[src/rtl/victim_drain.sv]
// victim_drain: background writeback engine for the fully associative victim
// cache. While the controller is idle it copies valid+dirty victim lines to
// physical memory, then has the controller rewrite the way unchanged with the
// dirty bit cleared.
//
// Ports:
//   clk, reset_n          clock, asynchronous active-low reset
//   way_valid/way_dirty   per-way status bits
//   way_tag/way_line      per-way stored tag and line (way i at slice i)
//   busy_in               controller owns the ways this cycle (honoured in IDLE)
//   flush_req             write back every dirty line, then pulse flush_done
//   drain_active          engine owns the ways (WRITE/CLEAN)
//   clean_way             one-hot way rewrite with dirty=0
//   pmem_write/address/wdata, pmem_resp   physical memory write port
//   flush_done            one-cycle pulse at flush completion
//   wb_count              saturating count of completed writebacks

// Per-way slice: candidate detect and clean strobe decode.
module victim_drain_way #(
  parameter int WAY_IDX = 0,
  parameter int IDX_W   = 2
) (
  input  logic             valid,
  input  logic             dirty,
  input  logic [IDX_W-1:0] sel_idx,
  input  logic             in_clean,
  output logic             cand,
  output logic             clean
);
  assign cand  = valid & dirty;
  assign clean = in_clean & (sel_idx == IDX_W'(WAY_IDX));
endmodule

module victim_drain #(
  parameter int NUM_WAYS     = 4,
  parameter int TAG_WIDTH    = 12,
  parameter int LINE_WIDTH   = 128,
  parameter int DRAIN_THRESH = 1
) (
  input  logic                           clk,
  input  logic                           reset_n,
  input  logic [NUM_WAYS-1:0]            way_valid,
  input  logic [NUM_WAYS-1:0]            way_dirty,
  input  logic [NUM_WAYS*TAG_WIDTH-1:0]  way_tag,
  input  logic [NUM_WAYS*LINE_WIDTH-1:0] way_line,
  input  logic                           busy_in,
  input  logic                           flush_req,
  output logic                           drain_active,
  output logic [NUM_WAYS-1:0]            clean_way,
  output logic                           pmem_write,
  output logic [15:0]                    pmem_address,
  output logic [LINE_WIDTH-1:0]          pmem_wdata,
  input  logic                           pmem_resp,
  output logic                           flush_done,
  output logic [15:0]                    wb_count
);
  localparam int IDX_W = (NUM_WAYS > 1) ? $clog2(NUM_WAYS) : 1;
  localparam int CNT_W = $clog2(NUM_WAYS + 1);
  localparam logic [CNT_W-1:0] THRESH = CNT_W'(DRAIN_THRESH);

  typedef enum logic [1:0] {IDLE, WRITE, CLEAN, DONE} state_t;

  // Transfer snapshot taken at the start decision; memory sees only this.
  typedef struct packed {
    logic [IDX_W-1:0]      idx;
    logic [TAG_WIDTH-1:0]  tag;
    logic [LINE_WIDTH-1:0] line;
  } snap_t;

  state_t state, state_nxt;
  snap_t  snap;
  logic   flush_pending;
  logic   start, in_clean, found;

  logic [NUM_WAYS-1:0][TAG_WIDTH-1:0]  tags;
  logic [NUM_WAYS-1:0][LINE_WIDTH-1:0] lines;
  logic [NUM_WAYS-1:0]                 cand;
  logic [IDX_W-1:0]                    sel_idx;
  logic [CNT_W-1:0]                    dcount;

  assign tags  = way_tag;
  assign lines = way_line;

  for (genvar i = 0; i < NUM_WAYS; i++) begin : g_way
    victim_drain_way #(.WAY_IDX(i), .IDX_W(IDX_W)) u_way (
      .valid    (way_valid[i]),
      .dirty    (way_dirty[i]),
      .sel_idx  (snap.idx),
      .in_clean (in_clean),
      .cand     (cand[i]),
      .clean    (clean_way[i])
    );
  end

  // Lowest-index candidate wins: scan high to low so the last hit sticks.
  always_comb begin
    sel_idx = '0;
    dcount  = '0;
    for (int i = NUM_WAYS - 1; i >= 0; i--) begin
      if (cand[i]) sel_idx = IDX_W'(i);
    end
    for (int i = 0; i < NUM_WAYS; i++) begin
      dcount = dcount + CNT_W'(cand[i]);
    end
  end

  assign found = |cand;

  always_comb begin
    state_nxt    = state;
    start        = 1'b0;
    in_clean     = 1'b0;
    pmem_write   = 1'b0;
    drain_active = 1'b0;
    flush_done   = 1'b0;
    case (state)
      IDLE: begin
        if (!busy_in) begin
          if (found && (dcount >= THRESH || flush_pending)) begin
            start     = 1'b1;
            state_nxt = WRITE;
          end else if (flush_pending && !found) begin
            state_nxt = DONE;
          end
        end
      end
      WRITE: begin
        pmem_write   = 1'b1;
        drain_active = 1'b1;
        if (pmem_resp) state_nxt = CLEAN;
      end
      CLEAN: begin
        in_clean     = 1'b1;
        drain_active = 1'b1;
        state_nxt    = IDLE;
      end
      DONE: begin
        flush_done = 1'b1;
        state_nxt  = IDLE;
      end
      default: state_nxt = IDLE;
    endcase
  end

  always_ff @(posedge clk or negedge reset_n) begin
    if (!reset_n) begin
      state         <= IDLE;
      snap          <= '0;
      flush_pending <= 1'b0;
      wb_count      <= '0;
    end else begin
      state <= state_nxt;
      if (start) begin
        snap.idx  <= sel_idx;
        snap.tag  <= tags[sel_idx];
        snap.line <= lines[sel_idx];
      end
      // A request landing in DONE re-arms; it is not swallowed by the clear.
      flush_pending <= flush_req | (flush_pending & (state != DONE));
      if (in_clean && wb_count != 16'hFFFF) wb_count <= wb_count + 16'd1;
    end
  end

  assign pmem_address = 16'({snap.tag, 4'h0});
  assign pmem_wdata   = snap.line;

endmodule

[config.mk]
export PLATFORM = asap7
export DESIGN_NAME = victim_drain
export DESIGN_NICKNAME = d
export VERILOG_FILES = /design/src/rtl/victim_drain.sv
export SDC_FILE = /design/constraint.sdc
export NUM_CORES = 1
export LEC_CHECK = 0
export BUFFER_PORTS_ARGS = -buffer_cell BUFx2_ASAP7_75t_R
export CAP_MARGIN = 20
export CORE_AREA = 0.5 0.5 25.1 25.3
export CORNER = WC
export DETAILED_ROUTE_END_ITERATION = 10
export DIE_AREA = 0 0 25.6 25.8
export HOLD_SLACK_MARGIN = 8.0
export PLACE_DENSITY = 0.6
export SLEW_MARGIN = 20
export SYNTH_ARGS = -nofsm -noshare
export SYNTH_HDL_FRONTEND = slang
export SYNTH_SLANG_ARGS = --single-unit
[constraint.sdc]
# times in ps, capacitances in fF
create_clock -name clk -period 925 [get_ports clk]
set_clock_uncertainty 5 [all_clocks]
set_input_delay 185 -clock clk [delete_from_list [all_inputs] [get_ports clk]]
set_output_delay 185 -clock clk [all_outputs]
set_load 5 [all_outputs]
# Yosys cells after proc, flatten, opt, wreduce, memory -nomap -nowiden
# Cells that the tools add are included.
[word_totals] input_bits=573 elab_cells=64 ff_bits=161 output_inout_bits=167
[op_classes] n_reduce_logical=11 n_mux=20 n_bitwise=10 n_addsub=4 n_eq_ne=11 magnitude_cmp=2
[ops] op="$bmux W128 S2" count=1
[ops] op="$mux W128" count=1
[ops] op="$bmux W12 S2" count=1
[ops] op="$add A16 B1 Y16 const B" count=1
[ops] op="$mux W2" count=8
[ops] op="$ne A16 B16 Y1 const B" count=1
[ops] op="$mux W12" count=1
[ops] op="$and A1 B1 Y1" count=9
[ops] op="$eq A2 B2 Y1 const B" count=4
[ops] op="$mux W1" count=7
[ops] op="$ne A2 B2 Y1 const B" count=3
[ops] op="$pmux W2 S3" count=1
[ops] op="$eq A2 B1 Y1 const B" count=2
[ops] op="$logic_not A2 Y1" count=2
[ops] op="$reduce_or A2 Y1" count=2
[ops] op="$reduce_or A4 Y1" count=1
[ops] op="$add A2 B1 Y3" count=1
[ops] op="$add A3 B1 Y3" count=1
[ops] op="$ge A3 B1 Y1 const B" count=1
[ops] op="$logic_and A1 B1 Y1" count=3
[ops] op="$lt A2 B3 Y1 const B" count=1
[ops] op="$ne A3 B3 Y1 const B" count=1
[ops] op="$reduce_and A3 Y1" count=1
[ops] op="$add A1 B1 Y2" count=1
[ops] op="other kinds (3)" count=3

# Depth between registers and ports, before layout
# Gate-level depths: netlist of the first run.
[logic_depth] ltp_word=10 ltp_mapped=8 depth_no_buf=5

# Hierarchy
# From an unflattened synthesis of the first run, not the netlist that was laid out.
[unflattened] cells_unflattened=1360 area_unflattened_um2=172.656
[modules_own_cells] module="victim_drain" instances=1 area_per_inst_um2=171.680 cells_per_inst=1348 seq_area_each_um2=61.032
[modules_own_cells] module="victim_drain_way (g_way[1].u_way ...)" instances=2 area_per_inst_um2=0.248 cells_per_inst=3 seq_area_each_um2=0.000
[modules_own_cells] module="victim_drain_way (g_way[0].u_way)" instances=1 area_per_inst_um2=0.292 cells_per_inst=4 seq_area_each_um2=0.000
[modules_own_cells] module="victim_drain_way (g_way[3].u_way)" instances=1 area_per_inst_um2=0.190 cells_per_inst=2 seq_area_each_um2=0.000

# Worst setup path after synthesis of the first run
# Ideal clock, no wire load.
[synth_path] path_type="input port to flip-flop" start="input port way_valid[0]" end="register snap, in the netlist pmem_wdata[101]" arrival_ps=491.0 path_stages=7 path_slack_ps=394.9 path_buffers=3 setup_ps=34.1 required_time_ps=885.9 path_cell_list="NAND2x1 > BUFx2 > BUFx2 > BUFx2 > OAI22x1 > AOI22x1 > OA21x2"
[synth_between] elab_chain_len=10 elab_cells_between_ends=14 cone_classes="3 x add/sub; 1 x order compare; 6 x mux; 1 x bitwise; 3 x reduce/logical"
[synth_lines] item="start, declared" line="42" source="input logic [NUM_WAYS-1:0] way_valid,"
[synth_lines] item="$and A1 B1 Y1 *" line="30" source="assign cand = valid & dirty;"
[synth_lines] item="$add A1 B1 Y2" line="103" source="dcount = dcount + CNT_W'(cand[i]);"
[synth_lines] item="$add A2 B1 Y3" line="103"
[synth_lines] item="$add A3 B1 Y3" line="103"
[synth_lines] item="$ge A3 B1 Y1" line="119" source="if (found && (dcount >= THRESH || flush_pending)) begin"
[synth_lines] item="$logic_or A1 B1 Y1" line="119"
[synth_lines] item="$logic_and A1 B1 Y1" line="119"
[synth_lines] item="$mux W1" line="119"
[synth_lines] item="$mux W1" line="118" source="if (!busy_in) begin"
[synth_lines] item="$mux W1" line="116" source="case (state)"
[synth_lines] item="end, declared" line="71" source="snap_t snap;"
# Every way passes the cells marked *; elsewhere a longest branch is shown, timed or not. The select of a mux whose other input is x is not followed.
# A chain may end at the register's enable or synchronous reset.

# Worst setup path after layout of the first run
[layout_path] start="register state[1]" end="output port clean_way[3]"
[layout_between] elab_chain_len=3
[layout_lines] item="start, declared" line="70" source="state_t state, state_nxt;"
[layout_lines] item="start signal, assigned" line="152" source="state <= state_nxt;"
[layout_lines] item="$eq A2 B2 Y1" line="116"
[layout_lines] item="$mux W1" line="116"
[layout_lines] item="$and A1 B1 Y1" line="31" source="assign clean = in_clean & (sel_idx == IDX_W'(WAY_IDX));"
[layout_lines] item="end, declared" line="49" source="output logic [NUM_WAYS-1:0] clean_way,"
# Every way passes these cells.

==> out/metrics.csv, run 1 <==
metric,value,unit
Yosys reg bits,161,
max incr delay on CP,125,ps
clock slew seen by the registers of the worst setup and hold paths,21,ps
global router's overall resource usage,10.6,%
f_max,1.59,GHz
Synth area leader,DFFASRHQNx1,
CP cell instances,INVx1 -> NAND2x1 -> OR3x1 -> INVx1 -> BUFx2,
Initial Utilization,26.4,%
Crit path max-delay family,flip-flops,
maximum vdd drop,1300,uV
clock network fraction of total power,18.6,%
share of layout cells above drive strength 1,50.7,%
Yosys warnings,1,
outcome,"finished, final reports clean",
register area share after synthesis,38.4,%
worst reg2reg path depth,6,
WL/cell,2.71,um
Power per Cell Area,4460,nW/um^2
Die Wd,25.6,um
DRT Pass-1 Iters,4,
Reg2Reg Capture Point,pmem_wdata[117],
CTS tree,done,
worst path required time,735,ps
vias per cell,7.42,
die area,660,um^2
CTS max path bufs,2,
Hold Startpoint,flush_req,
Total Wirelength,5960,um
RSZ-0062 raised after global routing,no,
first-pass GRT wire length,8680,um
Comb power frac,52.1,%
worst rel slew slack,26.2,%
hold bufs inserted after CTS,0,
Worst-Skew Late Latency,124,ps
worst reg-to-reg setup slack,368,ps
M4 WL,888,um
Tmin final,629,ps
overall power,1010,uW
TritonCTS Sinks,161,
hold worst-path end,flush_pending,
I/O Pins,740,
vias in the first global route,15700,
"Distinct cells, synth",32,
min-delay worst type,in2reg,
Slew @ Worst Pin,236,ps
largest net degree at the start of global routing,81,
"Setup Fix Bufs, Post-CTS",0,
CTS buffer count,17,
remaining global-route overflow,0,
Final Max Tran Viols,0,
dpl cell area,218,um^2
Post-Layout Inst Area,226,um^2
# nets final,2574,
via count,16300,
share of the synthesized area in the top cell type,38.4,%
top_reg_cell synth,DFFASRHQNx1,
Max-Cap Viols,0,
Worst Path Buf+Inv,3,
# setup viols final,0,
Switching Fraction,40.8,%
Fin Setup TNS,0,ps
register share of total power,29.3,%
Crit path top cell by count,INVx1,
Residual DRC,0,
Root Driver,BUFx8,
Core ar.,602,um^2
Placement Setup Slack,196,ps
critical path arrival,439,ps
area delta synth->final,42.6,%
Hold Crit Depth,3,
worst r2r src,state[0],
H-Tree Level Count,4,
Int Power,595,uW
Resize count post-CTS,0,
Synth area leaders,"DFFASRHQNx1 (38%), AND3x1 (7.3%), AO21x1 (7.3%), BUFx2 (5.6%), OA22x2 (5.2%)",
Pleak,2.29,uW
crit end category,output pin,
Critical Path Start Type,flip-flop,
WL M2,1960,um
critical path's slowest cell,DFFASRHQNx1,
Net Sw Power,412,uW
syn avg cell area,0.135,um^2
ANT nets after route,0,
cell row count,91,
post-synthesis cell area,159,um^2
antenna cells,0,
M3 routed WL,2650,um
post-route worst setup slack,296,ps
Post-Synthesis Cells,1178,
Final Hold Viols,0,
CP Class,reg2out,
Placer Congestion,0.624,
# port buffers,735,
Die H,25.8,um
initial drt markers,363,
Post-synth ARST share,100,%
CP Max Fanout,7,
crit share post-route,68.0,%
dpl hpwl,4650,um
cell usage after synthesis, drive strengths merged, types with 39 or more instances:
library cell  count
AO21            132
BUF             127
OA211            59
DFFASRHQN       161
OR3              68
INV             164
OA21             39
AND3            132
AO222            45
OA22             57
AO22             58
area by class of cell:
class | count | area [um^2]
clock buffer | 19 | 5.69
tie | 165 | 7.22
timing repair buffer | 768 | 57.1
fill | 2962 | 376
tap | 182 | 5.31
sequential | 161 | 61.0
inverter | 164 | 7.17
clock inverter | 13 | 1.65
multi-input combinational | 724 | 81.1
worst max-delay path by stage:
stage                 startpoint               to  cells past startpoint
finish                  state[1]     clean_way[3]                      5
global route            state[1]     clean_way[3]                      5
CTS                     state[1]     clean_way[3]                      5
detailed placement  way_valid[0]  pmem_wdata[121]                      6
global placement    way_valid[0]   pmem_wdata[15]                      6
floorplan           way_valid[0]  pmem_wdata[101]                      7
cell families (layout without fill, tap and decap cells):
family | count (synthesis) | count (layout) | share of synthesized area, %
compound gates | 475 | 475 | 36.8
buf+inv | 291 | 964 | 10.4
simple gates | 239 | 239 | 13.3
flops | 161 | 161 | 38.4
xor+xnor | 10 | 10 | 1.02
other cells | 2 | 165 | 0.0551
power groups by stage:
stage | Clock [uW] | Combinational, uW | Sequential [uW]
after detailed placement | 0 | 524 | 299
after global routing | 197 | 545 | 300
after floorplan | 0 | 373 | 294
after global placement | 0 | 522 | 299
final | 188 | 526 | 296
after CTS | 190 | 526 | 296
flip-flops by register name, indices dropped and copies added, names as in the netlist:
signal,count
flush_pending,1
pmem_address,12
pmem_wdata,128
snap,2
state,2
wb_count,16
routing by layer:
metal	global-route usage, %	vias to the layer above	part of all wire, %
M7	0	-	0
M6	0	0	0
M5	4.94	4	7.7
M4	5.59	486	15
M3	19.8	1559	44
M2	21.9	8429	33
M1	-	5823	-
tightest hold or removal path: stages:
cell     delay (ps)
BUFx2            23
INVx1            13
OAI21x1          11
per-stage QoR:
step / std cells / hold WS [ps] / util [%]
after floorplan: 1341 / 76.6 / -
after global placement: 2162 / 83.4 / 36.3
after detailed placement: 2162 / 84.0 / 36.3
after CTS: 2194 / 80.1 / 37.5
after global routing: 2196 / 72.2 / 37.6
final: 2196 / 80.4 / 37.6
layout by cell type, fill, tap and decap left out, types with 2 or more instances in the layout:
master        Yosys  layout
BUFx8             0       3
AO21x1          132     132
AO222x2          45      45
BUFx5             0       5
AND2x2            9       9
AOI22x1          37      37
OR5x1             3       3
INVx1           164     164
AO22x1           57      57
TIEHIx1           1     161
CKINVDCx5p33      0       2
OR4x1             6       6
AOI21x1           4       4
OAI22x1          37      37
BUFx3             5      11
NAND2x1          11      11
INVx3             0       3
XNOR2x2           9       9
AND3x1          132     132
BUFx16f           0      17
OR2x2             2       2
INVx6             0       2
TIELOx1           1       4
OAI21x1           3       3
DFFASRHQNx1     161     161
INVx4             0       4
OA22x2           57      57
INVx5             0       2
BUFx2           122     746
OR3x1            68      68
BUFx6f            0       3
OA21x2           39      39
NOR2x1            6       6
OA211x2          59      59
(Power assumes the default switching activity.)
==> inputs of run 2 (changes only) <==
--- a/config.mk
+++ b/config.mk
@@ -5,14 +5,15 @@
 export SDC_FILE = /design/constraint.sdc
 export NUM_CORES = 1
 export LEC_CHECK = 0
+export ABC_AREA = 1
 export BUFFER_PORTS_ARGS = -buffer_cell BUFx2_ASAP7_75t_R
 export CAP_MARGIN = 20
-export CORE_AREA = 0.5 0.5 25.1 25.3
+export CORE_MARGIN = 0.5
+export CORE_UTILIZATION = 30
 export CORNER = WC
 export DETAILED_ROUTE_END_ITERATION = 10
-export DIE_AREA = 0 0 25.6 25.8
 export HOLD_SLACK_MARGIN = 8.0
-export PLACE_DENSITY = 0.6
+export PLACE_DENSITY = 0.62
 export SLEW_MARGIN = 20
 export SYNTH_ARGS = -nofsm -noshare
 export SYNTH_HDL_FRONTEND = slang
==> constraint.sdc (replaced) <==
# times in ps, capacitances in fF
create_clock -name clk -period 640 [get_ports clk]
set_clock_uncertainty 5 [all_clocks]
set_input_delay 128 -clock clk [delete_from_list [all_inputs] [get_ports clk]]
set_output_delay 128 -clock clk [all_outputs]
set_load 5 [all_outputs]
==> out/metrics.csv, run 2 <==
metric,value,unit
I/O Pins,740,
Yosys reg bits,161,
CTS max path bufs,2,
critical path arrival,445,ps
Die H,28.0,um
Residual DRC,0,
# nets final,3266,
ANT nets after route,0,
dpl cell area,280,um^2
"Setup Fix Bufs, Post-CTS",0,
CTS buffer count,17,
vias per cell,6.74,
Final Hold Viols,0,
area delta synth->final,31.8,%
outcome,"finished, final reports clean",
Root Driver,BUFx8,
Post-Layout Inst Area,288,um^2
antenna cells,0,
dpl hpwl,5680,um
first-pass GRT wire length,10700,um
WL M2,2440,um
WL/cell,2.39,um
register area share after synthesis,27.9,%
Pleak,2.92,uW
clock slew seen by the registers of the worst setup and hold paths,21,ps
Post-Synthesis Cells,1862,
Placer Congestion,0.591,
vias in the first global route,19800,
Critical Path Start Type,flip-flop,
most frequent cells in the layout,"BUFx2 (768), AOI21x1 (332), INVx1 (247), AND2x2 (211)",
Power per Cell Area,5800,nW/um^2
Slew @ Worst Pin,197,ps
crit end category,output pin,
share of layout cells above drive strength 1,44.5,%
cell row count,99,
overall power,1670,uW
crit share post-route,90.4,%
hold bufs inserted after CTS,0,
CP Max Fanout,7,
"leading cell type in the layout, fill and taps excluded",BUFx2,
number of flip-flops in the largest register,128,
Resize count post-CTS,0,
CP Class,reg2out,
via count,19900,
syn avg cell area,0.117,um^2
# port buffers,735,
Initial Utilization,30.3,%
initial drt markers,340,
dpl cells,2921,
top post-synthesis cells by count,"AOI21x1 (332), INVx1 (249), AND2x2 (211)",
Filler cells,3761,
largest net degree at the start of global routing,64,
Post-synth ARST share,100,%
RSZ-0062 raised after global routing,no,
Yosys warnings,1,
maximum vdd drop,4280,uV
# setup viols final,0,
Max-Cap Viols,0,
H-Tree Level Count,4,
Fin Setup TNS,0,ps
CTS tree,done,
top_reg_cell synth,DFFASRHQNx1,
min-delay worst type,in2reg,
global router's overall resource usage,10.8,%
worst rel slew slack,38.3,%
remaining global-route overflow,0,
Synth area leaders,"DFFASRHQNx1 (28%), AOI21x1 (18%), AND2x2 (8.4%), NAND3x1 (7.6%), AO21x1 (5.8%)",
Core ar.,720,um^2
Die Wd,28.0,um
Tmin final,578,ps
Synth area leader,DFFASRHQNx1,
Sequential Area,61.0,um^2
post-synthesis cell area,219,um^2
TritonCTS Sinks,161,
Non-Filler Instances,2954,
M4 WL,1010,um
worst path required time,507,ps
"Distinct cells, synth",25,
die area,783,um^2
M3 routed WL,3270,um
multi-input logic area,134,um^2
Worst-Skew Late Latency,127,ps
DRT Pass-1 Iters,4,
share of the synthesized area in the top cell type,27.9,%
f_max,1.73,GHz
"count leader, synth",AOI21x1,
Final Max Tran Viols,0,
Total Wirelength,7050,um
## run 2: changes by cell type after synthesis, sizes merged, moves of 87 or more
cell   delta
NAND3   +103
AND2    +202
NAND2    +92
INV      +87
AOI21   +328
OR2     +140
## run 2: layout make-up
class	count	share of cell area, %
clock buffer	20	1.99
clock inverter	12	0.643
inverter	251	3.85
multi-input combinational	1294	46.4
sequential	161	21.2
tap	248	2.51
tie	165	2.50
timing repair buffer	803	20.9
## run 2: per-layer routing
layer,global-route usage (%),vias up
M1,-,7430
M2,23.5,10400
M3,20.8,1656
M4,5.53,398
M5,3.00,2
M6,0,0
M7,0,-
## run 2: metrics by stage
stage	hold WS (ps)	setup WS, ps	utilization [%]
2_1_floorplan	78.1	192	-
3_3_place_gp	82.3	59.4	38.9
3_5_place_dp	84.6	57.7	38.9
4_1_cts	9.87	65.3	40.0
5_1_grt	19.2	45.9	40.0
6_report	22.3	61.7	40.0
## run 2: power breakdown
group / switching, uW / leakage (uW) / total, uW / internal (uW)
registers: 48.2 / 0.389 / 437 / 389
logic: 581 / 2.39 / 958 / 375
clock network: 115 / 0.144 / 276 / 161
## run 2: kinds of logic (layout without fill, tap and decap cells)
kind of cell | Yosys count | count (layout) | synth area share [%]
XOR/XNOR | 8 | 8 | 0.587
buffers and inverters | 405 | 1086 | 10.8
flip-flops | 161 | 161 | 27.9
AND/OR/NAND/NOR | 719 | 719 | 32.3
AO/OA/AOI/OAI | 567 | 567 | 28.3
other | 2 | 165 | 0.0400
## run 2: critical path, cell delays in order, from the launching register on
cell and delay, ps:
DFFASRHQNx1 113, INVx1 27, NOR2x1 47, INVx1 51, NAND2x1 31, BUFx2 48
## run 2: worst paths after layout
path / startpoint / endpoint / slack (ps) / depth (start not counted)
worst max-delay path: state[0] / drain_active / 62 / 5
worst min register to register: flush_pending / flush_pending / 84 / 1
worst min-delay path: flush_req / flush_pending / 22 / 3
min in group asynchronous: reset_n / pmem_wdata[50] / 35 / 2
worst max register to register: state[0] / pmem_wdata[89] / 113 / 7
max in group asynchronous: reset_n / pmem_address[5] / 414 / 3
==> inputs of run 3 (changes only) <==
--- a/config.mk
+++ b/config.mk
@@ -14,6 +14,7 @@
 export DETAILED_ROUTE_END_ITERATION = 10
 export HOLD_SLACK_MARGIN = 8.0
 export PLACE_DENSITY = 0.62
+export RECOVER_POWER = 50
 export SLEW_MARGIN = 20
 export SYNTH_ARGS = -nofsm -noshare
 export SYNTH_HDL_FRONTEND = slang
==> out/metrics.csv, run 3 (synthesis results as in run 2) <==
metric,value,unit
Pleak,2.92,uW
maximum vdd drop,4290,uV
Core ar.,720,um^2
Worst-Skew Late Latency,127,ps
global router's overall resource usage,10.8,%
die area,783,um^2
dpl hpwl,5680,um
# port buffers,735,
dpl cell area,280,um^2
antenna cells,0,
# nets final,3266,
worst reg2reg path depth,7,
WL/cell,2.39,um
multi-input logic area,134,um^2
initial drt markers,335,
Net Sw Power,743,uW
Die H,28.0,um
worst r2r src,state[0],
Fin Setup TNS,0,ps
Resize count post-CTS,0,
H-Tree Level Count,4,
"leading cell type in the layout, fill and taps excluded",BUFx2,
area delta synth->final,31.7,%
cell row count,99,
worst path required time,507,ps
critical path arrival,445,ps
Post-Layout Inst Area,288,um^2
Int Power,925,uW
Residual DRC,0,
Reg2Reg Capture Point,pmem_wdata[89],
CTS max path bufs,2,
TritonCTS Sinks,161,
f_max,1.73,GHz
CP Class,reg2out,
most frequent cells in the layout,"BUFx2 (771), AOI21x1 (332), INVx1 (247), AND2x2 (211)",
Comb power frac,57.3,%
number of flip-flops in the largest register,128,
Slew @ Worst Pin,384,ps
Switching Fraction,44.5,%
outcome,finished with violations,
failing checks,max-slew violations,
Root Driver,BUFx8,
Placer Congestion,0.591,
Non-Filler Instances,2954,
CP Max Fanout,7,
min-delay worst type,in2reg,
ANT nets after route,0,
M3 routed WL,3280,um
Tmin final,578,ps
register share of total power,26.2,%
hold worst-path end,flush_pending,
Final Max Tran Viols,149,
Die Wd,28.0,um
I/O Pins,740,
M4 WL,1010,um
Critical Path Start Type,flip-flop,
clock slew seen by the registers of the worst setup and hold paths,21,ps
WHS,23.2,ps
first-pass GRT wire length,10700,um
vias per cell,6.70,
Power per Cell Area,5800,nW/um^2
RSZ-0062 raised after global routing,no,
WL M2,2450,um
vias in the first global route,19800,
DRT Pass-1 Iters,4,
share of layout cells above drive strength 1,44.5,%
overall power,1670,uW
crit share post-route,90.3,%
Filler cells,3762,
Final Hold Viols,0,
worst rel slew slack,-19.9,%
Initial Utilization,30.3,%
worst reg-to-reg setup slack,112,ps
dpl cells,2921,
Sequential Area,61.0,um^2
clock network fraction of total power,16.5,%
CTS tree,done,
Hold Crit Depth,3,
Hold Startpoint,flush_req,
# setup viols final,0,
CTS buffer count,17,
Max-Cap Viols,0,
Total Wirelength,7060,um
crit end category,output pin,
remaining global-route overflow,0,
largest net degree at the start of global routing,64,
via count,19800,
## run 3: cell types whose count changed in the layout (fill, tap and decap cells not counted)
cell    previous run  this run
BUFx2            768       771
BUFx5              7         6
BUFx6f            14        13
BUFx8              4         3
## run 3: timing repair
item                                   CTS  global route
endpoints found under the hold margin    0             1
hold buffers                             0             1
setup buffers                            0             0
## run 3: final cells by class
cell class                 count  share of cell area [%]
clock buffer                  20                    1.99
clock inverter                12                   0.643
inverter                     251                    3.85
multi-input combinational   1294                    46.5
sequential                   161                    21.2
tap                          248                    2.51
tie                          165                    2.51
timing repair buffer         803                    20.8
## run 3: metal layers
metal  GRT usage, %  up-vias
M1                -     7430
M7                0        -
M2             23.5    10300
M4             5.53      403
M3             20.8     1616
M6                0        0
M5             3.00        2
## run 3: worst max-delay path by stage
stage | depth (start not counted) | start | slack (ps) | endpoint
floorplan | 8 | wb_count[4] | 192 | wb_count[5]
finish | 5 | state[0] | 62 | drain_active
CTS | 5 | state[0] | 65 | drain_active
detailed placement | 10 | way_valid[1] | 58 | pmem_wdata[89]
global route | 5 | state[0] | 46 | drain_active
global placement | 11 | way_valid[2] | 59 | pmem_wdata[89]
## run 3: per-stage QoR
stage	setup slack [ps]	utilization (%)
6_report	61.9	40.0
3_5_place_dp	57.7	38.9
3_3_place_gp	59.4	38.9
4_1_cts	65.3	40.0
2_1_floorplan	192	-
5_1_grt	45.9	40.0
## run 3: power by group through the flow
stage | clock network [uW] | logic [uW] | registers (uW)
2_1_floorplan | 0 | 726 | 433
3_3_place_gp | 0 | 956 | 441
3_5_place_dp | 0 | 963 | 443
4_1_cts | 278 | 965 | 438
5_1_grt | 288 | 1000 | 444
6_report | 276 | 957 | 438
## run 3: critical path, cell delays in order, from the launching register on
cell and delay, ps:
DFFASRHQNx1 113, INVx1 27, NOR2x1 47, INVx1 51, NAND2x1 31, BUFx2 48
